$ cat src/rtl/movement.sv
// ---------------------------------------------------------------------------
// movement -- three-floor elevator motion and door controller.
//
// Latches floor requests from the car panel and the hall panel, moves the car
// one floor per TRAVEL_CYCLES clocks, and opens the doors for DOOR_CYCLES
// clocks at every requested floor in travel order.
//
// Ports
//   CLK            in   rising-edge clock
//   RST            in   synchronous, active-high reset
//   interior_panel in   [2:0] car-panel requests, bit n = floor n
//   exterior_panel in   [2:0] hall-call requests, bit n = floor n
//   engine         out  [1:0] registered motor command: 00 stop, 01 up, 10 down
//   doors          out  [2:0] registered door command, one-hot on the current
//                              floor while open, 000 otherwise
// ---------------------------------------------------------------------------
module movement #(
    parameter int unsigned TRAVEL_CYCLES = 4,
    parameter int unsigned DOOR_CYCLES   = 3
) (
    input  logic       CLK,
    input  logic       RST,
    input  logic [2:0] interior_panel,
    input  logic [2:0] exterior_panel,
    output logic [1:0] engine,
    output logic [2:0] doors
);

    typedef enum logic [1:0] {
        IDLE      = 2'd0,
        MOVE_UP   = 2'd1,
        MOVE_DOWN = 2'd2,
        DOOR_OPEN = 2'd3
    } state_t;

    typedef enum logic [1:0] {
        DIR_NONE = 2'd0,
        DIR_UP   = 2'd1,
        DIR_DOWN = 2'd2
    } dir_t;

    localparam logic [7:0] TRAVEL_LAST = 8'(TRAVEL_CYCLES - 1);
    localparam logic [7:0] DOOR_LAST   = 8'(DOOR_CYCLES - 1);

    state_t     state, state_nx;
    dir_t       last_dir, last_dir_nx;
    logic [1:0] floor, floor_nx;
    logic [2:0] pending, pending_nx;
    logic [7:0] move_cnt, move_cnt_nx;
    logic [7:0] door_cnt, door_cnt_nx;
    logic [1:0] engine_nx;
    logic [2:0] doors_nx;

    logic       req_here, req_above, req_below;
    logic [1:0] floor_up, floor_down;

    function automatic logic [2:0] onehot(input logic [1:0] f);
        return 3'b001 << f;
    endfunction

    function automatic logic [2:0] above_mask(input logic [1:0] f);
        case (f)
            2'd0:    return 3'b110;
            2'd1:    return 3'b100;
            default: return 3'b000;
        endcase
    endfunction

    function automatic logic [2:0] below_mask(input logic [1:0] f);
        case (f)
            2'd0:    return 3'b000;
            2'd1:    return 3'b001;
            default: return 3'b011;
        endcase
    endfunction

    always_ff @(posedge CLK) begin
        if (RST) begin
            state    <= IDLE;
            last_dir <= DIR_NONE;
            floor    <= '0;
            pending  <= '0;
            move_cnt <= '0;
            door_cnt <= '0;
            engine   <= '0;
            doors    <= '0;
        end else begin
            state    <= state_nx;
            last_dir <= last_dir_nx;
            floor    <= floor_nx;
            pending  <= pending_nx;
            move_cnt <= move_cnt_nx;
            door_cnt <= door_cnt_nx;
            engine   <= engine_nx;
            doors    <= doors_nx;
        end
    end

    always_comb begin
        state_nx    = state;
        last_dir_nx = last_dir;
        floor_nx    = floor;
        move_cnt_nx = move_cnt;
        door_cnt_nx = door_cnt;

        // Decisions look only at the registered pending vector.
        req_here   = |(pending & onehot(floor));
        req_above  = |(pending & above_mask(floor));
        req_below  = |(pending & below_mask(floor));
        // Saturating neighbours keep the floor register inside 0..2 even
        // if a move state were somehow reached at a boundary.
        floor_up   = (floor == 2'd2) ? 2'd2 : floor + 2'd1;
        floor_down = (floor == 2'd0) ? 2'd0 : floor - 2'd1;

        case (state)
            IDLE: begin
                if (req_here) begin
                    state_nx    = DOOR_OPEN;
                    door_cnt_nx = '0;
                end else if (req_above && (!req_below || last_dir != DIR_DOWN)) begin
                    state_nx    = MOVE_UP;
                    move_cnt_nx = '0;
                    last_dir_nx = DIR_UP;
                end else if (req_below) begin
                    state_nx    = MOVE_DOWN;
                    move_cnt_nx = '0;
                    last_dir_nx = DIR_DOWN;
                end
            end

            MOVE_UP: begin
                if (move_cnt == TRAVEL_LAST) begin
                    move_cnt_nx = '0;
                    floor_nx    = floor_up;
                    if (|(pending & onehot(floor_up))) begin
                        state_nx    = DOOR_OPEN;
                        door_cnt_nx = '0;
                    end else if (!(|(pending & above_mask(floor_up)))) begin
                        state_nx = IDLE;
                    end
                end else begin
                    move_cnt_nx = move_cnt + 8'd1;
                end
            end

            MOVE_DOWN: begin
                if (move_cnt == TRAVEL_LAST) begin
                    move_cnt_nx = '0;
                    floor_nx    = floor_down;
                    if (|(pending & onehot(floor_down))) begin
                        state_nx    = DOOR_OPEN;
                        door_cnt_nx = '0;
                    end else if (!(|(pending & below_mask(floor_down)))) begin
                        state_nx = IDLE;
                    end
                end else begin
                    move_cnt_nx = move_cnt + 8'd1;
                end
            end

            DOOR_OPEN: begin
                if (door_cnt == DOOR_LAST) begin
                    state_nx    = IDLE;
                    door_cnt_nx = '0;
                end else begin
                    door_cnt_nx = door_cnt + 8'd1;
                end
            end

            default: state_nx = IDLE;
        endcase

        // The serviced floor's bit is masked on the entry edge, throughout the
        // open period and on the closing edge, so presses there are absorbed.
        pending_nx = pending | interior_panel | exterior_panel;
        if (state == DOOR_OPEN || state_nx == DOOR_OPEN) begin
            pending_nx = pending_nx & ~onehot(floor_nx);
        end

        case (state_nx)
            MOVE_UP:   engine_nx = 2'b01;
            MOVE_DOWN: engine_nx = 2'b10;
            default:   engine_nx = 2'b00;
        endcase
        doors_nx = (state_nx == DOOR_OPEN) ? onehot(floor_nx) : 3'b000;
    end

endmodule

$ cat config.mk
export PLATFORM = ihp-sg13g2
export DESIGN_NAME = movement
export DESIGN_NICKNAME = d
export VERILOG_FILES = /design/src/rtl/movement.sv
export SDC_FILE = /design/constraint.sdc
export NUM_CORES = 1
export LEC_CHECK = 0
export BUFFER_PORTS_ARGS = -buffer_cell sg13g2_buf_2
export CAP_MARGIN = 20
export CORE_AREA = 22 22 114 117
export CTS_BUF_LIST = sg13g2_buf_8
export CTS_CLUSTER_SIZE = 7
export DETAILED_ROUTE_END_ITERATION = 10
export DIE_AREA = 0 0 136 139
export SYNTH_ARGS = -nofsm -noshare
export SYNTH_HDL_FRONTEND = slang
export SYNTH_SLANG_ARGS = --single-unit
$ cat constraint.sdc
create_clock -name CLK -period 3.7 [get_ports CLK]
set_clock_uncertainty 0.05 [all_clocks]
set_input_delay 0.185 -clock CLK [delete_from_list [all_inputs] [get_ports CLK]]
set_output_delay 0.185 -clock CLK [all_outputs]
set_load 0.005 [all_outputs]
$ cat ihp-sg13g2_excerpts/config.mk
# Excerpt of ihp-sg13g2/config.mk
# The design's config.mk overrides what is set with ?=.
export DONT_USE_CELLS += \
sg13g2_lgcp_1 \
sg13g2_sighold \
sg13g2_slgcp_1 \
sg13g2_dfrbp_2
export IO_PLACER_V ?= Metal2
export IO_PLACER_H ?= Metal3
export MIN_ROUTING_LAYER    ?= Metal2
export MAX_ROUTING_LAYER    ?= Metal5
$ cat ihp-sg13g2_excerpts/tech.lef
# Excerpt of ihp-sg13g2/lef/sg13g2_tech.lef
LAYER Metal2
  TYPE ROUTING ;
  DIRECTION VERTICAL ;
  PITCH 0.48 ;
  WIDTH 0.20 ;
END Metal2
LAYER Metal3
  TYPE ROUTING ;
  DIRECTION HORIZONTAL ;
  PITCH 0.42 ;
  WIDTH 0.20 ;
END Metal3
LAYER Metal4
  TYPE ROUTING ;
  DIRECTION VERTICAL ;
  PITCH 0.48 ;
  WIDTH 0.20 ;
END Metal4
LAYER Metal5
  TYPE ROUTING ;
  DIRECTION HORIZONTAL ;
  PITCH 0.42 ;
  WIDTH 0.20 ;
END Metal5
# Excerpt of ihp-sg13g2/lef/sg13g2_stdcell.lef
SITE CoreSite
  CLASS CORE ;
  SIZE 0.48 BY 3.78 ;
END CoreSite
$ cat ihp-sg13g2_excerpts/setRC.tcl
# Excerpt of ihp-sg13g2/setRC.tcl
# Resistance in kohm and capacitance in pF, per um of wire. Final timing uses extracted values instead.
set_layer_rc -layer Metal2 -resistance 2.53519E-03 -capacitance 1.69121E-04
set_layer_rc -layer Metal3 -resistance 1.54329E-03 -capacitance 1.82832E-04
set_layer_rc -layer Metal4 -resistance 6.31424E-04 -capacitance 1.66454E-04
set_layer_rc -layer Metal5 -resistance 6.84051E-04 -capacitance 8.57431E-05
set_wire_rc -signal -resistance 2.07259E-03 -capacitance 1.73072E-04
set_wire_rc -clock -resistance 2.48603E-03 -capacitance 1.44812E-04
$ cat ihp-sg13g2_excerpts/cells.lib
/* Parts of the Liberty data used for synthesis and timing (excerpt, values as in the source).
   Cells: for some kinds of gate, the type with the most total area after synthesis of run 1. It
   also covers part of the worst setup path after layout of run 1. Some of that path's arcs have
   their delay table, in full. Where several tables fit an arc's edges, the slowest sets its delay;
   tables that set no delay on this path are left out. Other cells, attributes and tables are
   omitted. */
/* ihp-sg13g2/lib/sg13g2_stdcell_typ_1p20V_25C.lib */
library (sg13g2_stdcell_typ_1p20V_25C) {
  delay_model : table_lookup;
  capacitive_load_unit (1,pf);
  leakage_power_unit : "1pW";
  time_unit : "1ns";
  voltage_unit : "1V";
  input_threshold_pct_fall : 50;
  input_threshold_pct_rise : 50;
  nom_temperature : 25;
  nom_voltage : 1.2;
  output_threshold_pct_fall : 50;
  output_threshold_pct_rise : 50;
  slew_lower_threshold_pct_fall : 20;
  slew_lower_threshold_pct_rise : 20;
  slew_upper_threshold_pct_fall : 80;
  slew_upper_threshold_pct_rise : 80;
  operating_conditions (sg13g2_stdcell_typ_1p20V_25C) {
    process : 1;
    temperature : 25;
    voltage : 1.2;
  }
  lu_table_template (TIMING_DELAY_7x7ds1) {
    variable_1 : input_net_transition;
    variable_2 : total_output_net_capacitance;
  }
  cell (sg13g2_a21oi_1) {
    area : 9.072;
    cell_leakage_power : 114.477;
    pin (Y) {
      direction : "output";
      function : "!((A1*A2)+B1)";
      max_capacitance : 0.3;
    }
    pin (A1) {
      direction : "input";
      capacitance : 0.00301392;
      rise_capacitance : 0.00298592;
      fall_capacitance : 0.00304192;
    }
    pin (A2) {
      direction : "input";
      capacitance : 0.00304949;
      rise_capacitance : 0.00309582;
      fall_capacitance : 0.00300316;
    }
    pin (B1) {
      direction : "input";
      capacitance : 0.00287829;
      rise_capacitance : 0.0029488;
      fall_capacitance : 0.00280779;
    }
  }
  cell (sg13g2_a221oi_1) {
    area : 14.5152;
    pin (Y) {
      direction : "output";
      function : "!((A1*A2)+(B1*B2)+C1)";
      max_capacitance : 0.3;
      timing () {
        related_pin : "B2";
        timing_sense : negative_unate;
        timing_type : combinational;
        when : "(A1 * !A2 * B1 * !C1)";
        cell_rise (TIMING_DELAY_7x7ds1) {
          index_1 ("0.0186, 0.0966, 0.174, 0.3294, 0.6408, 1.263, 2.5074");
          index_2 ("0.001, 0.0234, 0.039, 0.0648, 0.108, 0.18, 0.3");
          values ( \
            "0.107336, 0.3069, 0.444153, 0.670791, 1.05023, 1.68157, 2.73412", \
            "0.136267, 0.33759, 0.475176, 0.70241, 1.08132, 1.71433, 2.76564", \
            "0.157489, 0.364341, 0.502094, 0.729024, 1.10886, 1.74051, 2.79396", \
            "0.190059, 0.415989, 0.55627, 0.784059, 1.16386, 1.79589, 2.8489", \
            "0.23475, 0.5061, 0.657984, 0.894278, 1.27707, 1.90975, 2.9628", \
            "0.292029, 0.639331, 0.81966, 1.08393, 1.48967, 2.13348, 3.18669", \
            "0.375875, 0.83052, 1.06028, 1.38107, 1.84952, 2.54799, 3.6347" \
          );
        }
      }
    }
    pin (A1) {
      direction : "input";
      capacitance : 0.00296655;
      rise_capacitance : 0.00294125;
      fall_capacitance : 0.00299185;
    }
    pin (A2) {
      direction : "input";
      capacitance : 0.00300247;
      rise_capacitance : 0.00305076;
      fall_capacitance : 0.00295419;
    }
    pin (B1) {
      direction : "input";
      capacitance : 0.00292453;
      rise_capacitance : 0.00291621;
      fall_capacitance : 0.00293285;
    }
    pin (B2) {
      direction : "input";
      capacitance : 0.00302059;
      rise_capacitance : 0.00308525;
      fall_capacitance : 0.00295594;
    }
    pin (C1) {
      direction : "input";
      capacitance : 0.0028559;
      rise_capacitance : 0.00293337;
      fall_capacitance : 0.00277843;
    }
  }
  cell (sg13g2_dfrbpq_1) {
    area : 48.9888;
    cell_leakage_power : 510.516;
    pin (Q) {
      direction : "output";
      function : "IQ";
      max_capacitance : 0.3;
    }
    pin (CLK) {
      direction : "input";
      capacitance : 0.00276968;
      rise_capacitance : 0.00296935;
      fall_capacitance : 0.00253673;
    }
    pin (D) {
      direction : "input";
      capacitance : 0.00141962;
      rise_capacitance : 0.00140953;
      fall_capacitance : 0.00142972;
    }
    pin (RESET_B) {
      direction : "input";
      capacitance : 0.00508666;
      rise_capacitance : 0.00509659;
      fall_capacitance : 0.00507838;
    }
    ff (IQ,IQN) {
      clear : "RESET_B'";
      clocked_on : "CLK";
      next_state : "D";
    }
  }
  cell (sg13g2_nor2_1) {
    area : 7.2576;
    cell_leakage_power : 82.9235;
    pin (Y) {
      direction : "output";
      function : "!(A+B)";
      max_capacitance : 0.3;
    }
    pin (A) {
      direction : "input";
      capacitance : 0.00304068;
      rise_capacitance : 0.00301218;
      fall_capacitance : 0.00306918;
    }
    pin (B) {
      direction : "input";
      capacitance : 0.00291906;
      rise_capacitance : 0.00299277;
      fall_capacitance : 0.00284534;
    }
  }
  cell (sg13g2_nor2b_1) {
    area : 9.072;
    pin (Y) {
      direction : "output";
      function : "!(A+!B_N)";
      max_capacitance : 0.3;
      timing () {
        related_pin : "A";
        timing_sense : negative_unate;
        timing_type : combinational;
        cell_fall (TIMING_DELAY_7x7ds1) {
          index_1 ("0.0186, 0.0966, 0.174, 0.3294, 0.6408, 1.263, 2.5074");
          index_2 ("0.001, 0.0234, 0.039, 0.0648, 0.108, 0.18, 0.3");
          values ( \
            "0.0218649, 0.0737125, 0.108211, 0.165156, 0.260477, 0.419347, 0.684112", \
            "0.0430792, 0.119788, 0.157283, 0.215415, 0.310776, 0.469645, 0.734273", \
            "0.0544813, 0.15415, 0.198173, 0.261727, 0.359744, 0.518857, 0.783385", \
            "0.0687593, 0.205549, 0.262289, 0.339516, 0.449647, 0.615229, 0.880707", \
            "0.0872191, 0.280762, 0.358065, 0.460062, 0.597672, 0.79008, 1.07372", \
            "0.108967, 0.384378, 0.495463, 0.635317, 0.822715, 1.06855, 1.40809", \
            "0.130693, 0.515384, 0.677396, 0.882971, 1.1426, 1.48354, 1.92662" \
          );
        }
      }
    }
    pin (A) {
      direction : "input";
      capacitance : 0.00292348;
      rise_capacitance : 0.00299738;
      fall_capacitance : 0.00284958;
    }
    pin (B_N) {
      direction : "input";
      capacitance : 0.00226593;
      rise_capacitance : 0.00229613;
      fall_capacitance : 0.00223574;
    }
  }
  cell (sg13g2_o21ai_1) {
    area : 9.072;
    cell_leakage_power : 126.64;
    pin (Y) {
      direction : "output";
      function : "!((A1+A2)*B1)";
      max_capacitance : 0.3;
      timing () {
        related_pin : "A2";
        timing_sense : negative_unate;
        timing_type : combinational;
        cell_fall (TIMING_DELAY_7x7ds1) {
          index_1 ("0.0186, 0.0966, 0.174, 0.3294, 0.6408, 1.263, 2.5074");
          index_2 ("0.001, 0.0234, 0.039, 0.0648, 0.108, 0.18, 0.3");
          values ( \
            "0.0393224, 0.133673, 0.19786, 0.304057, 0.481726, 0.777599, 1.27088", \
            "0.0625656, 0.168741, 0.233757, 0.340186, 0.518086, 0.81456, 1.30742", \
            "0.0752713, 0.197652, 0.26575, 0.373535, 0.551716, 0.848064, 1.34173", \
            "0.0903018, 0.244209, 0.320506, 0.435625, 0.617644, 0.914489, 1.40805", \
            "0.105905, 0.314431, 0.408094, 0.540585, 0.739224, 1.04678, 1.54334", \
            "0.119384, 0.412472, 0.536391, 0.703169, 0.938571, 1.28172, 1.80436", \
            "0.127418, 0.532428, 0.707497, 0.935265, 1.23622, 1.65535, 2.25106" \
          );
        }
      }
    }
    pin (A1) {
      direction : "input";
      capacitance : 0.00337155;
      rise_capacitance : 0.00346418;
      fall_capacitance : 0.00327892;
    }
    pin (A2) {
      direction : "input";
      capacitance : 0.0033406;
      rise_capacitance : 0.00352754;
      fall_capacitance : 0.00315366;
    }
    pin (B1) {
      direction : "input";
      capacitance : 0.00320963;
      rise_capacitance : 0.00329962;
      fall_capacitance : 0.00311964;
    }
  }
}
Word-level counts from Yosys, hierarchy flattened:

Index checks and enable logic that the tools add are counted.

* flip-flop bits (word level): 30
* output and inout bits: 5

* $add $sub $neg: 4
* eq/ne operators: 20
* shift operators: 4
* multiplexer cells: 42
* bitwise gates (word level): 13
* reduce and logical (&&, ||, !) cells: 22

Operators with widths (number)
* 2-to-1 mux 8 bit: 10
* 2-to-1 mux 2 bit: 16
* case mux 8 bit (4 select lines): 1
* AND 3 bit: 8
* 2-to-1 mux 3 bit: 7
* OR reduction 3 bit: 7
* adder 8 x 1 -> 8 bit (second input constant): 2
* == test 8 x 2 -> 1 bit (second input constant): 2
* case mux 2 bit (2 select lines): 4
* case mux 8 bit (2 select lines): 1
* != test 2 bit (second input constant): 7
* case mux 3 bit (2 select lines): 2
* left shift 1 x 2 -> 3 bit (first input constant): 4
* == test 2 x 1 -> 1 bit (second input constant): 5
* == test 2 bit (second input constant): 5
* zero test 2 bit: 4
* case mux 2 bit (4 select lines): 1
* bitwise OR 3 bit: 2
* AND reduction 3 bit: 2
* AND reduction 5 bit: 1
* nonzero test 2 bit: 2
* OR reduction 2 bit: 2
* != test 3 bit (second input constant): 1
* inverter 3 bit: 1
* 6 further kinds: 8

Logic depth before layout (Yosys ltp):

Gate-level depths: netlist of run 1.

* word-level depth: 17
* mapped depth: 8
* gate-level depth less buffers: 6

Worst setup path before layout of run 1:

Ideal clock, no wire load.

* path type: register to register
* start point: reg move_cnt[4]
* end point: reg pending[1]
* arrival time: 1200 ps
* required time: 3512 ps
* setup slack: 2312 ps
* stages on the path, launching flop included: 8
* buffers on the path: 1
* period minus slack after synthesis: 1388 ps
* cells stage by stage: dfrbpq_1 > or4_1 > nor3_2 > a21oi_1 > a221oi_1 > o21ai_1 > buf_4 > a221oi_1

* longest elaborated chain between the ends: 7
* elaborated cells between the ends (all ways): 13

Ends and longest elaborated chain
* start: declaration: RTL line 49 `logic [7:0] move_cnt, move_cnt_nx;`
* start signal: assignment: RTL line 92 `move_cnt <= move_cnt_nx;`
* == test 8 x 2 -> 1 bit *: RTL line 132, 147
* 2-to-1 mux 2 bit, on equally long branches: RTL line 147, 132
* case mux 2 bit (2 select lines): RTL line 115 `case (state)`
* left shift 1 x 2 -> 3 bit: RTL line 58 `return 3'b001 << f;`
* inverter 3 bit: RTL line 177 `pending_nx = pending_nx & ~onehot(floor_nx);`
* AND 3 bit: RTL line 177
* 2-to-1 mux 3 bit *: RTL line 176 `if (state == DOOR_OPEN || state_nx == DOOR_OPEN) begin`
* end signal: assignment: RTL line 91 `pending <= pending_nx;`
* end: declaration: RTL line 48 `logic [2:0] pending, pending_nx;`

Mark *: on every way between the ends. The rest lies on a longest branch, timed or not.
A chain may end at the register's enable or synchronous reset.

Worst setup path in the final report of run 1:

* start point: reg floor[1]
* end point: reg door_cnt[6]

* longest elaborated chain between the ends: 7
* elaborated cells between the ends (all ways): 19

Ends and longest elaborated chain
* start: declaration: RTL line 47 `logic [1:0] floor, floor_nx;`
* start signal: assignment: RTL line 90 `floor <= floor_nx;`
* subtractor 2 x 1 -> 2 bit, or another cell as far along: RTL line 113 `floor_down = (floor == 2'd0) ? 2'd0 : floor - 2'd1;`
* 2-to-1 mux 2 bit, on equally long branches: RTL line 113, 112
* left shift 1 x 2 -> 3 bit: RTL line 58
* AND 3 bit, on equally long branches: RTL line 150, 135
* OR reduction 3 bit, on equally long branches: RTL line 150, 135
* != test 2 bit (no source line)
* AND reduction 5 bit (no source line) *
* end signal: assignment: RTL line 93 `door_cnt <= door_cnt_nx;`
* end: declaration: RTL line 50 `logic [7:0] door_cnt, door_cnt_nx;`

Marks and branches as above.

The excerpt's cells in the synthesized netlist of run 1:

Cells by type
* dfrbpq_1: number 30, area 1469.7 µm²
* a21oi_1: number 36, area 326.6 µm²
* o21ai_1: number 27, area 244.9 µm²
* nor2_1: number 23, area 166.9 µm²
* a221oi_1: number 5, area 72.6 µm²
* nor2b_1: number 7, area 63.5 µm²
* other types (24): number 110, area 1039.5 µm²
* total: number 238, area 3383.7 µm²

Cell delays on the worst setup path of the routed design of run 1:

Extracted parasitics: loads include the wires, and delays are computed at the effective capacitance, not at the whole load.

* path type: register to register
* launch clock arrival: 0.1673 ns

Arcs
* dfrbpq_1: timing arc CLK -> Q, edges rise -> rise, wire delay to the input 0.0000 ns, input slew 0.0248 ns, fanout 7, output load 0.0270 pF, cell delay 0.2343 ns
* buf_1: timing arc A -> X, edges rise -> rise, wire delay to the input 0.0004 ns, input slew 0.1151 ns, fanout 7, output load 0.0278 pF, cell delay 0.1666 ns
* buf_1: timing arc A -> X, edges rise -> rise, wire delay to the input 0.0003 ns, input slew 0.1197 ns, fanout 8, output load 0.0325 pF, cell delay 0.1809 ns
* nor2b_1: timing arc A -> Y, edges rise -> fall, wire delay to the input 0.0003 ns, input slew 0.1383 ns, fanout 2, output load 0.0082 pF, cell delay 0.0779 ns
* o21ai_1: timing arc A2 -> Y, edges fall -> rise, wire delay to the input 0.0001 ns, input slew 0.0532 ns, fanout 1, output load 0.0048 pF, cell delay 0.0990 ns
* o21ai_1: timing arc B1 -> Y, edges rise -> fall, wire delay to the input 0.0000 ns, input slew 0.0862 ns, fanout 1, output load 0.0040 pF, cell delay 0.0635 ns
* a221oi_1: timing arc B1 -> Y, edges fall -> rise, wire delay to the input 0.0000 ns, input slew 0.0554 ns, fanout 4, output load 0.0169 pF, cell delay 0.2517 ns
* o21ai_1: timing arc A2 -> Y, edges rise -> fall, wire delay to the input 0.0002 ns, input slew 0.2680 ns, fanout 4, output load 0.0178 pF, cell delay 0.1901 ns
* buf_1: timing arc A -> X, edges fall -> fall, wire delay to the input 0.0001 ns, input slew 0.1450 ns, fanout 7, output load 0.0366 pF, cell delay 0.1847 ns
* a221oi_1: timing arc B2 -> Y, edges fall -> rise, wire delay to the input 0.0006 ns, input slew 0.1193 ns, fanout 1, output load 0.0025 pF, cell delay 0.1559 ns

* arrival time: 1.7740 ns
* required time: 3.6775 ns
* setup slack: 1.9035 ns

==> flow_summary.html, run 1 <==
<table>
<tr><th>Metric</th><th>Value</th></tr>
<tr><th colspan="2">CTS</th></tr>
<tr><td>Clock transition at path regs</td><td>0.02 ns</td></tr>
<tr><td>TritonCTS buffer count</td><td>9</td></tr>
<tr><td>Number of clock sinks</td><td>30</td></tr>
<tr><td>TritonCTS clock tree</td><td>done</td></tr>
<tr><td>Maximum root-to-sink buffer count</td><td>2</td></tr>
<tr><td>Root buf cell</td><td>buf_8</td></tr>
<tr><td>H-tree depth reported by CTS</td><td>3</td></tr>
<tr><td>Setup Buffers After CTS</td><td>0</td></tr>
<tr><td>Cts-stage hold buffer count</td><td>0</td></tr>
<tr><td>Clock latency on the worst-skew pair</td><td>0.17 ns</td></tr>
<tr><td>Number of gates given a new drive strength after cts</td><td>0</td></tr>
<tr><th colspan="2">Critical path</th></tr>
<tr><td>Worst setup SP type</td><td>flop</td></tr>
<tr><td>Data arrival, critical path</td><td>1.77 ns</td></tr>
<tr><td>Required time worst endpoint</td><td>3.68 ns</td></tr>
<tr><td>Largest driver fanout on the critical path</td><td>8</td></tr>
<tr><td>Kind of end point of the critical path</td><td>flop</td></tr>
<tr><td>Start-to-end type of the worst setup path</td><td>flop to flop</td></tr>
<tr><th colspan="2">Yosys</th></tr>
<tr><td>Dominant combinational cell family by area after synthesis</td><td>simple AND/OR/NAND/NOR gates</td></tr>
<tr><td>Mux contribution to synthesized area</td><td>1.072%</td></tr>
<tr><td>Basic-gate share of the synthesized area counting and, or, nand and nor cells</td><td>28.15%</td></tr>
<tr><td>Portion of the post-synthesis area used by sequential elements</td><td>43.43%</td></tr>
<tr><td>Unique masters post-synth</td><td>30</td></tr>
<tr><td>Number of warnings printed during yosys synthesis</td><td>1</td></tr>
<tr><td>Combined area of all synthesized cells</td><td>3384 sq um</td></tr>
<tr><td>XOR/XNOR share of the synthesized area</td><td>1.716%</td></tr>
<tr><td>Share of the synthesized area in compound gates (AO/OA/AOI/OAI)</td><td>20.37%</td></tr>
<tr><td>Cells after Synth</td><td>238</td></tr>
<tr><td>Total of flip-flops plus latches after synthesis</td><td>30</td></tr>
<tr><td>Mapped Avg Cell Area</td><td>14.22 sq um</td></tr>
<tr><th colspan="2">Die</th></tr>
<tr><td>Area of the die</td><td>18900 sq um</td></tr>
<tr><td>Width of the die</td><td>136 um</td></tr>
<tr><td>Vertical die dimension</td><td>139 um</td></tr>
<tr><td>Count of boundary I/O pins</td><td>13</td></tr>
<tr><td>Area of the core region</td><td>8317 sq um</td></tr>
<tr><td>Tap Cells</td><td>0</td></tr>
<tr><td>Cell row count</td><td>24</td></tr>
<tr><td>Effective utilization at floorplan</td><td>40.68%</td></tr>
<tr><th colspan="2">Timing</th></tr>
<tr><td>Pin slew with the least headroom to its limit</td><td>0.2680 ns</td></tr>
<tr><td>Highest achievable clock rate</td><td>556.6 MHz</td></tr>
<tr><td>Max-slew headroom</td><td>89.31%</td></tr>
<tr><td>Final setup vio count</td><td>0</td></tr>
<tr><td>Final critical-path required period</td><td>1.797 ns</td></tr>
<tr><td>Setup TNS Final</td><td>0 ns</td></tr>
<tr><td>Max-fanout violation count</td><td>0</td></tr>
<tr><td>Number of hold-slack violations in the final timing report</td><td>0</td></tr>
<tr><td>Fraction of the cycle the final worst path needs</td><td>48.55%</td></tr>
<tr><td>Final number of max-transition violations</td><td>0</td></tr>
<tr><td>Unrepaired setup endpoints after global routing</td><td>false</td></tr>
<tr><th colspan="2">Routing</th></tr>
<tr><td>ANT nets after route</td><td>0</td></tr>
<tr><td>Initial DRT Pass Iterations</td><td>4</td></tr>
<tr><td>DRC violations left</td><td>0</td></tr>
<tr><td>DRT iter0 DRCs</td><td>95</td></tr>
<tr><td>Via density per instance</td><td>5.833</td></tr>
<tr><td>Routed length per placed instance</td><td>20.87 um</td></tr>
<tr><td>Routed Wire Length</td><td>6116 um</td></tr>
<tr><td>Via total after detailed routing</td><td>1709</td></tr>
<tr><th colspan="2">Final layout</th></tr>
<tr><td>Total inserted antenna cells</td><td>0</td></tr>
<tr><td>Number of nets in the final layout</td><td>301</td></tr>
<tr><td>Fraction of layout cells with a size suffix above 1</td><td>7.509%</td></tr>
<tr><td>Filler-free cell count of the finished design</td><td>293</td></tr>
<tr><td>Area growth from synthesis to layout</td><td>16.35%</td></tr>
<tr><th colspan="2">GRT</th></tr>
<tr><td>Largest net degree at the start of global routing</td><td>9</td></tr>
<tr><td>Initial antenna violation count</td><td>0</td></tr>
<tr><td>Aggregate global routing overflow</td><td>0</td></tr>
<tr><td>Overall track demand over capacity in global routing</td><td>4.887%</td></tr>
<tr><td>Number of global-route vias before repair</td><td>1738</td></tr>
<tr><td>Global-route wire length before repair</td><td>10160 um</td></tr>
<tr><th colspan="2">Placement</th></tr>
<tr><td>Total instance count after detailed placement</td><td>282</td></tr>
<tr><td>Number of I/O port buffers</td><td>12</td></tr>
<tr><td>Placed wire-length estimate</td><td>4597 um</td></tr>
<tr><td>Routability congestion estimate from global placement</td><td>0.4751</td></tr>
<tr><th colspan="2">Run status</th></tr>
<tr><td>Status</td><td>finished, final reports clean</td></tr>
<tr><th colspan="2">Min path</th></tr>
<tr><td>Path category of the worst min-delay check</td><td>input port to flop</td></tr>
<tr><th colspan="2">Power</th></tr>
<tr><td>Worst IR Drop VDD</td><td>4.224 mV</td></tr>
<tr><td>Total power of the final layout</td><td>0.9370 mW</td></tr>
<tr><td>Total power divided by cell area</td><td>238.0 nW/um^2</td></tr>
<tr><td>Static Leakage</td><td>285.3 nW</td></tr>
<tr><th colspan="2">Flow run</th></tr>
<tr><td>Max-cap violation count</td><td>0</td></tr>
</table>
[sequential cells by signal, summed over array words and instances, names as in the netlist]
signal / flops
move_cnt: 8
engine: 2
last_dir: 2
floor: 2
door_cnt: 8
pending: 3
doors: 3
state: 2
[metal layers]
metal   global-route usage (%)  routed length [um]
Metal5                       0                   4
Metal4                       0                 103
Metal3                   7.432                2562
Metal2                   12.67                3445
[worst max-delay path: stages, from the launching register on]
cell      delay (ns)
dfrbpq_1        0.23
buf_1           0.17
buf_1           0.18
nor2b_1         0.08
o21ai_1         0.10
o21ai_1         0.06
a221oi_1        0.25
o21ai_1         0.19
buf_1           0.18
a221oi_1        0.16
[synth_stat cells]
library cell / number / area, sq um
a21o_1: 1 / 12.70
a21oi_1: 36 / 326.6
a221oi_1: 5 / 72.58
a22oi_1: 3 / 32.55
and2_1: 8 / 72.58
and3_1: 4 / 50.80
and4_1: 2 / 29.03
buf_1: 10 / 72.58
buf_2: 2 / 18.14
buf_4: 1 / 14.52
dfrbpq_1: 30 / 1470
inv_1: 12 / 65.32
mux2_1: 2 / 36.29
nand2_1: 17 / 123.4
nand2b_1: 7 / 63.50
nand3_1: 7 / 63.50
nand3b_1: 2 / 25.40
nand4_1: 6 / 65.32
nor2_1: 23 / 166.9
nor2b_1: 7 / 63.50
nor3_1: 5 / 45.36
nor3_2: 1 / 16.33
nor4_1: 4 / 43.55
o21ai_1: 27 / 244.9
or2_1: 6 / 54.43
or3_1: 2 / 25.40
or4_1: 3 / 43.55
tiehi: 1 / 7.258
xnor2_1: 1 / 14.52
xor2_1: 3 / 43.55
[kinds of logic after synthesis]
kind of cell | Yosys count
AOI/OAI and AO/OA | 72
xor gates and xnor gates | 4
buffers and inverters | 25
DFF | 30
muxes | 2
other | 1
and+or+nand+nor | 104
[area by class of cell]
| class | instances | area, sq um |
|---|---|---|
| Clock buffer | 9 | 212.3 |
| Inverter | 12 | 65.32 |
| Tie cell | 30 | 217.7 |
| Multi-Input combinational cell | 182 | 1736 |
| Timing Repair Buffer | 28 | 225.0 |
| Fill cell | 524 | 4380 |
| Sequential cell | 30 | 1470 |
| Clock inverter | 2 | 10.89 |
[stage by stage]
stage | utilization (%) | setup WS (ns) | area (sq um) | hold WS (ns)
final | 47.34 | 1.903 | 3937 | 0.1856
after global routing | 47.34 | 1.727 | 3937 | 0.2007
after CTS | 47.34 | 1.928 | 3937 | 0.1808
after detailed placement | 44.66 | 1.945 | 3714 | 0.2668
after global placement | 44.66 | 1.983 | 3714 | 0.2616
after floorplan | - | 2.312 | 3594 | 0.2411
[report_power, final]
part	switching (mW)	internal, mW	total [mW]
logic	0.110	0.0567	0.167
clock network	0.0934	0.179	0.273
registers	0.0154	0.482	0.497
total	0.219	0.718	0.937
[worst paths after layout]
| kind | start | to | slack [ns] | depth (start not counted) |
|---|---|---|---|---|
| setup / recovery | floor[1] | door_cnt[6] | 1.90 | 9 |
| setup reg to reg | floor[1] | door_cnt[6] | 1.90 | 9 |
| hold reg to reg | move_cnt[2] | move_cnt[2] | 0.27 | 2 |
| hold / removal | interior_panel[1] | pending[1] | 0.19 | 3 |
[cells in the final DEF, fill, tap and decap left out]
| master | n |
|---|---|
| a21o_1 | 1 |
| buf_8 | 9 |
| xnor2_1 | 1 |
| nor2_1 | 23 |
| xor2_1 | 3 |
| or3_1 | 2 |
| nor4_1 | 4 |
| a221oi_1 | 5 |
| and2_1 | 8 |
| nand4_1 | 6 |
| nand2_1 | 17 |
| tiehi | 30 |
| nor3_1 | 5 |
| nor3_2 | 1 |
| a22oi_1 | 3 |
| nand3b_1 | 2 |
| and4_1 | 2 |
| buf_1 | 16 |
| or2_1 | 6 |
| o21ai_1 | 27 |
| a21oi_1 | 36 |
| or4_1 | 3 |
| buf_2 | 12 |
| inv_1 | 14 |
| nand2b_1 | 7 |
| and3_1 | 4 |
| mux2_1 | 2 |
| nand3_1 | 7 |
| nor2b_1 | 7 |
| dfrbpq_1 | 30 |
No activity file was read; power rests on OpenSTA's default activity.
==> run 2: changes to the inputs <==
Clock period 3.7 ns to 1.7 ns, I/O delays scaled along.
==> run 2 against run 1 <==
  * Via count up 2.2%
  * Non-clock buffer count up 2
  * Critical path depth down 2
  * Count of clock-buffer cells in the layout unchanged
  * Highest routed layer unchanged
==> flow_summary.html, run 2 (synthesized netlist as in run 1, its figures left out) <==
<table>
<tr><th>Metric</th><th>Value</th></tr>
<tr><th colspan="2">Final layout</th></tr>
<tr><td>Largest registers ranked by flip-flop count</td><td>door_cnt: 8 flops, move_cnt: 8 flops</td></tr>
<tr><td>Area of all sequential standard cells</td><td>1470 sq um</td></tr>
<tr><td>Fraction of layout cells with a size suffix above 1</td><td>7.797%</td></tr>
<tr><td>Total inserted antenna cells</td><td>0</td></tr>
<tr><td>Commonest non-fill, non-tap cell in the layout</td><td>a21oi_1</td></tr>
<tr><td>Filler-free cell count of the finished design</td><td>295</td></tr>
<tr><td>Filler Cells Inserted</td><td>534</td></tr>
<tr><td>Number of nets in the final layout</td><td>303</td></tr>
<tr><td>Area growth from synthesis to layout</td><td>16.84%</td></tr>
<tr><td>Top library cells by usage in the layout, fill and taps aside</td><td>a21oi_1 (36), dfrbpq_1 (30), tiehi (30), o21ai_1 (27), nor2_1 (23)</td></tr>
<tr><td>Area occupied by multi-input gates</td><td>1736 sq um</td></tr>
<tr><td>Final Core Density</td><td>47.53%</td></tr>
<tr><th colspan="2">Critical path</th></tr>
<tr><td>Largest driver fanout on the critical path</td><td>5</td></tr>
<tr><td>Longest individual stage delay on the worst path</td><td>0.27 ns</td></tr>
<tr><td>Worst setup SP type</td><td>flop</td></tr>
<tr><td>Data arrival, critical path</td><td>1.57 ns</td></tr>
<tr><td>Critical Path, Cell by Cell</td><td>or4_1 &gt; nor3_2 &gt; buf_1 &gt; nand3_1 &gt; mux2_1 &gt; o21ai_1 &gt; and3_1</td></tr>
<tr><td>Kind of cell with the highest combined delay on the critical path</td><td>simple AND/OR/NAND/NOR gates</td></tr>
<tr><td>Kind of end point of the critical path</td><td>flop</td></tr>
<tr><td>Required time worst endpoint</td><td>1.70 ns</td></tr>
<tr><td>Count of buffering cells on the critical path with inverters included</td><td>1</td></tr>
<tr><td>Start-to-end type of the worst setup path</td><td>flop to flop</td></tr>
<tr><td>Cell with the largest stage delay on the worst path</td><td>or4_1</td></tr>
<tr><th colspan="2">CTS</th></tr>
<tr><td>Cts-stage hold buffer count</td><td>0</td></tr>
<tr><td>Clock latency on the worst-skew pair</td><td>0.17 ns</td></tr>
<tr><td>Number of clock sinks</td><td>30</td></tr>
<tr><td>Root buf cell</td><td>buf_8</td></tr>
<tr><td>Clock transition at path regs</td><td>0.03 ns</td></tr>
<tr><td>TritonCTS clock tree</td><td>done</td></tr>
<tr><td>TritonCTS buffer count</td><td>9</td></tr>
<tr><td>Number of gates given a new drive strength after cts</td><td>0</td></tr>
<tr><td>Maximum root-to-sink buffer count</td><td>2</td></tr>
<tr><td>H-tree depth reported by CTS</td><td>3</td></tr>
<tr><td>Setup Buffers After CTS</td><td>0</td></tr>
<tr><th colspan="2">GRT</th></tr>
<tr><td>Overall track demand over capacity in global routing</td><td>4.665%</td></tr>
<tr><td>Number of global-route vias before repair</td><td>1722</td></tr>
<tr><td>Aggregate global routing overflow</td><td>0</td></tr>
<tr><td>Largest net degree at the start of global routing</td><td>9</td></tr>
<tr><td>Initial antenna violation count</td><td>0</td></tr>
<tr><td>Global-route wire length before repair</td><td>9712 um</td></tr>
<tr><th colspan="2">Routing</th></tr>
<tr><td>DRT iter0 DRCs</td><td>103</td></tr>
<tr><td>ANT nets after route</td><td>0</td></tr>
<tr><td>Via total after detailed routing</td><td>1746</td></tr>
<tr><td>DRC violations left</td><td>0</td></tr>
<tr><td>Via density per instance</td><td>5.919</td></tr>
<tr><td>Routed Wire Length</td><td>6088 um</td></tr>
<tr><td>Initial DRT Pass Iterations</td><td>4</td></tr>
<tr><td>Routed length per placed instance</td><td>20.64 um</td></tr>
<tr><th colspan="2">Placement</th></tr>
<tr><td>Routability congestion estimate from global placement</td><td>0.4676</td></tr>
<tr><td>Number of I/O port buffers</td><td>12</td></tr>
<tr><td>Placed wire-length estimate</td><td>4595 um</td></tr>
<tr><td>Total instance count after detailed placement</td><td>284</td></tr>
<tr><th colspan="2">Run status</th></tr>
<tr><td>Status</td><td>finished, final reports clean</td></tr>
<tr><th colspan="2">Timing</th></tr>
<tr><td>Highest achievable clock rate</td><td>636.6 MHz</td></tr>
<tr><td>Final number of max-transition violations</td><td>0</td></tr>
<tr><td>Fraction of the cycle the final worst path needs</td><td>92.40%</td></tr>
<tr><td>Final critical-path required period</td><td>1.571 ns</td></tr>
<tr><td>Max-fanout violation count</td><td>0</td></tr>
<tr><td>Setup TNS Final</td><td>0 ns</td></tr>
<tr><td>Final setup vio count</td><td>0</td></tr>
<tr><td>Number of hold-slack violations in the final timing report</td><td>0</td></tr>
<tr><td>Max-slew headroom</td><td>89.37%</td></tr>
<tr><td>Unrepaired setup endpoints after global routing</td><td>false</td></tr>
<tr><td>Pin slew with the least headroom to its limit</td><td>0.2664 ns</td></tr>
<tr><th colspan="2">Power</th></tr>
<tr><td>Worst IR Drop VDD</td><td>3.299 mV</td></tr>
<tr><td>Total power divided by cell area</td><td>517.7 nW/um^2</td></tr>
<tr><td>Static Leakage</td><td>281.6 nW</td></tr>
<tr><th colspan="2">Die</th></tr>
<tr><td>Cell row count</td><td>24</td></tr>
<tr><td>Width of the die</td><td>136 um</td></tr>
<tr><td>Tap Cells</td><td>0</td></tr>
<tr><td>Area of the core region</td><td>8317 sq um</td></tr>
<tr><td>Vertical die dimension</td><td>139 um</td></tr>
<tr><td>Area of the die</td><td>18900 sq um</td></tr>
<tr><td>Count of boundary I/O pins</td><td>13</td></tr>
<tr><td>Effective utilization at floorplan</td><td>40.68%</td></tr>
<tr><th colspan="2">Min path</th></tr>
<tr><td>Path category of the worst min-delay check</td><td>input port to flop</td></tr>
<tr><th colspan="2">Flow run</th></tr>
<tr><td>Max-cap violation count</td><td>0</td></tr>
</table>
## run 2: per-layer routing
metal | routed length, um | global-route usage (%)
Metal5 | 25 | 0
Metal2 | 3148 | 11.29
Metal4 | 166 | 0
Metal3 | 2748 | 7.720
## run 2: path summary, 6_finish.rpt
| check | slack, ns | endpoint | cells after the start | startpoint |
|---|---|---|---|---|
| setup / recovery | 0.13 | doors[2] | 7 | move_cnt[4] |
| hold / removal | 0.03 | door_cnt[2] | 2 | RST |
| setup reg to reg | 0.13 | doors[2] | 7 | move_cnt[4] |
| hold reg to reg | 0.27 | move_cnt[2] | 2 | move_cnt[2] |
## run 2: layout make-up
class / instances / share of cell area, %
Clock buffer: 9 / 5.369
Clock inverter: 2 / 0.2754
Inverter: 12 / 1.652
Multi-Input combinational cell: 182 / 43.92
Sequential cell: 30 / 37.17
Tie cell: 30 / 5.507
Timing Repair Buffer: 30 / 6.104
## run 2: stage by stage
stage               cell area (sq um)  hold slack, ns  worst slack (ns)  power, mW
floorplan                        3594          0.1749            0.3120      1.354
global placement                 3730          0.2029            0.1838      1.459
detailed placement               3730          0.2075            0.1546      1.460
CTS                              3954         0.02813            0.1342      2.063
global route                     3954         0.02531           0.04795      2.138
finish                           3954         0.03496            0.1291      2.047
## run 2: power breakdown
group	internal, mW	switching (mW)
registers	1.05	0.0387
clock network	0.391	0.204
logic	0.130	0.235
==> run 3: changes to the inputs <==
--- a/config.mk
+++ b/config.mk
@@ -8,9 +8,10 @@
 export BUFFER_PORTS_ARGS = -buffer_cell sg13g2_buf_2
 export CAP_MARGIN = 20
-export CORE_AREA = 22 22 114 117
+export CORE_AREA = 22 22 104 107
 export CTS_BUF_LIST = sg13g2_buf_8
 export CTS_CLUSTER_SIZE = 7
 export DETAILED_ROUTE_END_ITERATION = 10
-export DIE_AREA = 0 0 136 139
+export DIE_AREA = 0 0 126 129
+export PLACE_DENSITY = 0.7
 export SYNTH_ARGS = -nofsm -noshare
 export SYNTH_HDL_FRONTEND = slang
==> constraint.sdc (replaced) <==
create_clock -name CLK -period 1.7 [get_ports CLK]
set_clock_uncertainty 0.05 [all_clocks]
set_input_delay 0.34 -clock CLK [delete_from_list [all_inputs] [get_ports CLK]]
set_output_delay 0.34 -clock CLK [all_outputs]
set_load 0.005 [all_outputs]
==> run 3 against run 2 <==
  * First-iteration DRC count rose by 38%
  * Critical endpoint unchanged
  * Die area fell by 14%
  * Core utilization rose by 11 points
  * Final area rose by 0.50%
  * Maximum frequency rose by 1.1%
  * Critical path depth did not move
  * Highest routed layer unchanged
==> flow_summary.html, run 3 (synthesized netlist as in run 1, its figures left out) <==
<table>
<tr><th>Metric</th><th>Value</th></tr>
<tr><th colspan="2">Die</th></tr>
<tr><td>Width of the die</td><td>126 um</td></tr>
<tr><td>Area of the core region</td><td>6786 sq um</td></tr>
<tr><td>Count of boundary I/O pins</td><td>13</td></tr>
<tr><td>Vertical die dimension</td><td>129 um</td></tr>
<tr><td>Tap Cells</td><td>0</td></tr>
<tr><td>Cell row count</td><td>22</td></tr>
<tr><td>Area of the die</td><td>16250 sq um</td></tr>
<tr><td>Effective utilization at floorplan</td><td>49.87%</td></tr>
<tr><th colspan="2">Timing</th></tr>
<tr><td>Setup TNS Final</td><td>0 ns</td></tr>
<tr><td>Max-slew headroom</td><td>88.22%</td></tr>
<tr><td>Final setup vio count</td><td>0</td></tr>
<tr><td>Pin slew with the least headroom to its limit</td><td>0.2954 ns</td></tr>
<tr><td>Number of hold-slack violations in the final timing report</td><td>0</td></tr>
<tr><td>Fraction of the cycle the final worst path needs</td><td>91.36%</td></tr>
<tr><td>Max-fanout violation count</td><td>0</td></tr>
<tr><td>Final number of max-transition violations</td><td>0</td></tr>
<tr><td>Final critical-path setup slack</td><td>0.1468 ns</td></tr>
<tr><td>Unrepaired setup endpoints after global routing</td><td>false</td></tr>
<tr><td>Final critical-path required period</td><td>1.553 ns</td></tr>
<tr><td>Worst-case hold slack</td><td>0.2660 ns</td></tr>
<tr><td>Highest achievable clock rate</td><td>643.8 MHz</td></tr>
<tr><th colspan="2">GRT</th></tr>
<tr><td>Initial antenna violation count</td><td>0</td></tr>
<tr><td>Number of global-route vias before repair</td><td>1737</td></tr>
<tr><td>Overall track demand over capacity in global routing</td><td>5.549%</td></tr>
<tr><td>Largest net degree at the start of global routing</td><td>9</td></tr>
<tr><td>Global-route wire length before repair</td><td>9900 um</td></tr>
<tr><td>Aggregate global routing overflow</td><td>0</td></tr>
<tr><th colspan="2">CTS</th></tr>
<tr><td>Clock transition at path regs</td><td>0.02 ns</td></tr>
<tr><td>Number of clock sinks</td><td>30</td></tr>
<tr><td>H-tree depth reported by CTS</td><td>3</td></tr>
<tr><td>Root buf cell</td><td>buf_8</td></tr>
<tr><td>Clock latency on the worst-skew pair</td><td>0.17 ns</td></tr>
<tr><td>Maximum root-to-sink buffer count</td><td>2</td></tr>
<tr><td>TritonCTS clock tree</td><td>done</td></tr>
<tr><td>TritonCTS buffer count</td><td>9</td></tr>
<tr><th colspan="2">Final layout</th></tr>
<tr><td>Final Core Density</td><td>58.56%</td></tr>
<tr><td>Fraction of layout cells with a size suffix above 1</td><td>7.383%</td></tr>
<tr><td>Number of nets in the final layout</td><td>306</td></tr>
<tr><td>Post-route cell area</td><td>3974 sq um</td></tr>
<tr><td>Filler-free cell count of the finished design</td><td>298</td></tr>
<tr><td>Commonest non-fill, non-tap cell in the layout</td><td>a21oi_1</td></tr>
<tr><td>Largest registers ranked by flip-flop count</td><td>door_cnt: 8 flops, move_cnt: 8 flops</td></tr>
<tr><td>Area growth from synthesis to layout</td><td>17.43%</td></tr>
<tr><td>Total inserted antenna cells</td><td>0</td></tr>
<tr><td>Top library cells by usage in the layout, fill and taps aside</td><td>a21oi_1 (36), dfrbpq_1 (30), tiehi (30), o21ai_1 (27), nor2_1 (23)</td></tr>
<tr><th colspan="2">Placement</th></tr>
<tr><td>Placed wire-length estimate</td><td>4455 um</td></tr>
<tr><td>Setup WS pre-CTS</td><td>0.09193 ns</td></tr>
<tr><td>Total cell area at the placement stage</td><td>3743 sq um</td></tr>
<tr><td>Total instance count after detailed placement</td><td>286</td></tr>
<tr><td>Routability congestion estimate from global placement</td><td>0.4898</td></tr>
<tr><td>Number of I/O port buffers</td><td>12</td></tr>
<tr><th colspan="2">Routing</th></tr>
<tr><td>Metal2 wire length</td><td>3170 um</td></tr>
<tr><td>Routed length per placed instance</td><td>20.30 um</td></tr>
<tr><td>DRC violations left</td><td>0</td></tr>
<tr><td>Initial DRT Pass Iterations</td><td>4</td></tr>
<tr><td>ANT nets after route</td><td>0</td></tr>
<tr><td>DRT iter0 DRCs</td><td>142</td></tr>
<tr><td>Metal4 WL post-DR</td><td>217 um</td></tr>
<tr><td>Via density per instance</td><td>5.896</td></tr>
<tr><td>Routed Wire Length</td><td>6049 um</td></tr>
<tr><td>Via total after detailed routing</td><td>1757</td></tr>
<tr><td>Routed wire length on Metal3</td><td>2659 um</td></tr>
<tr><th colspan="2">Power</th></tr>
<tr><td>Worst IR Drop VDD</td><td>4.373 mV</td></tr>
<tr><td>Static Leakage</td><td>188.5 nW</td></tr>
<tr><td>Total power of the final layout</td><td>2.058 mW</td></tr>
<tr><td>Total power divided by cell area</td><td>518.0 nW/um^2</td></tr>
<tr><th colspan="2">Min path</th></tr>
<tr><td>Path category of the worst min-delay check</td><td>flop to flop</td></tr>
<tr><td>Endpoint of the worst hold-timing path</td><td>last_dir[0]</td></tr>
<tr><td>Number of cells traversed by the worst hold path</td><td>2</td></tr>
<tr><td>Start point of the worst min-delay path</td><td>last_dir[0]</td></tr>
<tr><th colspan="2">Critical path</th></tr>
<tr><td>Register-to-register setup slack</td><td>0.15 ns</td></tr>
<tr><td>Cell with the largest stage delay on the worst path</td><td>or4_1</td></tr>
<tr><td>Critical Path, Cell by Cell</td><td>or4_1 &gt; nor3_2 &gt; buf_1 &gt; nand3_1 &gt; mux2_1 &gt; o21ai_1 &gt; and3_1</td></tr>
<tr><td>Kind of end point of the critical path</td><td>flop</td></tr>
<tr><td>Start-to-end type of the worst setup path</td><td>flop to flop</td></tr>
<tr><td>Worst setup SP type</td><td>flop</td></tr>
<tr><td>Largest driver fanout on the critical path</td><td>5</td></tr>
<tr><td>Data arrival, critical path</td><td>1.55 ns</td></tr>
<tr><td>Required time worst endpoint</td><td>1.70 ns</td></tr>
<tr><td>Crit Reg-Reg Startpoint</td><td>move_cnt[4]</td></tr>
<tr><td>Capturing point of the worst reg2reg path</td><td>doors[2]</td></tr>
<tr><td>Depth of the worst register-to-register path</td><td>7</td></tr>
<tr><td>Longest individual stage delay on the worst path</td><td>0.26 ns</td></tr>
<tr><th colspan="2">Run status</th></tr>
<tr><td>Status</td><td>finished, final reports clean</td></tr>
<tr><th colspan="2">Flow run</th></tr>
<tr><td>Max-cap violation count</td><td>0</td></tr>
</table>
run 3: worst max-delay path: cells and delay by family (launching register included):
family / cells / cell delay (ns)
buffers and inverters: 1 / 0.17
AND/OR/NAND/NOR: 4 / 0.72
multiplexers: 1 / 0.15
AO/OA/AOI/OAI: 1 / 0.15
flip-flops: 1 / 0.20
run 3: what timing repair did:
item                       4_1_cts  5_1_grt
hold buffers                     0        0
gates resized for setup          0        0
setup endpoints to repair        0        7
setup buffers                    0        1
run 3: where the power goes:
group / internal (mW) / switching, mW
combinational: 0.133 / 0.244
clock: 0.390 / 0.203
sequential: 1.05 / 0.0393
run 3: area by class of cell:
cell class	instances	area [sq um]
tie	30	217.7
multi-input combinational	182	1736
fill	398	2812
clock inverter	2	10.89
timing repair buffer	33	261.3
inverter	12	65.32
clock buffer	9	212.3
sequential	30	1470
run 3: layer usage:
metal	GRT usage [%]	share of wire, %	vias up
Metal1	-	-	957
Metal3	8.659	44	38
Metal2	14.33	52	760
Metal5	0	0.017	-
Metal4	0	3.6	2
run 3: how the worst max path moves through the flow:
stage	cells after the start	from	endpoint
finish	7	move_cnt[4]	doors[2]
global route	7	move_cnt[4]	door_cnt[6]
CTS	7	move_cnt[4]	door_cnt[4]
detailed placement	7	move_cnt[4]	door_cnt[4]
global placement	7	move_cnt[4]	door_cnt[2]
floorplan	7	move_cnt[4]	pending[1]
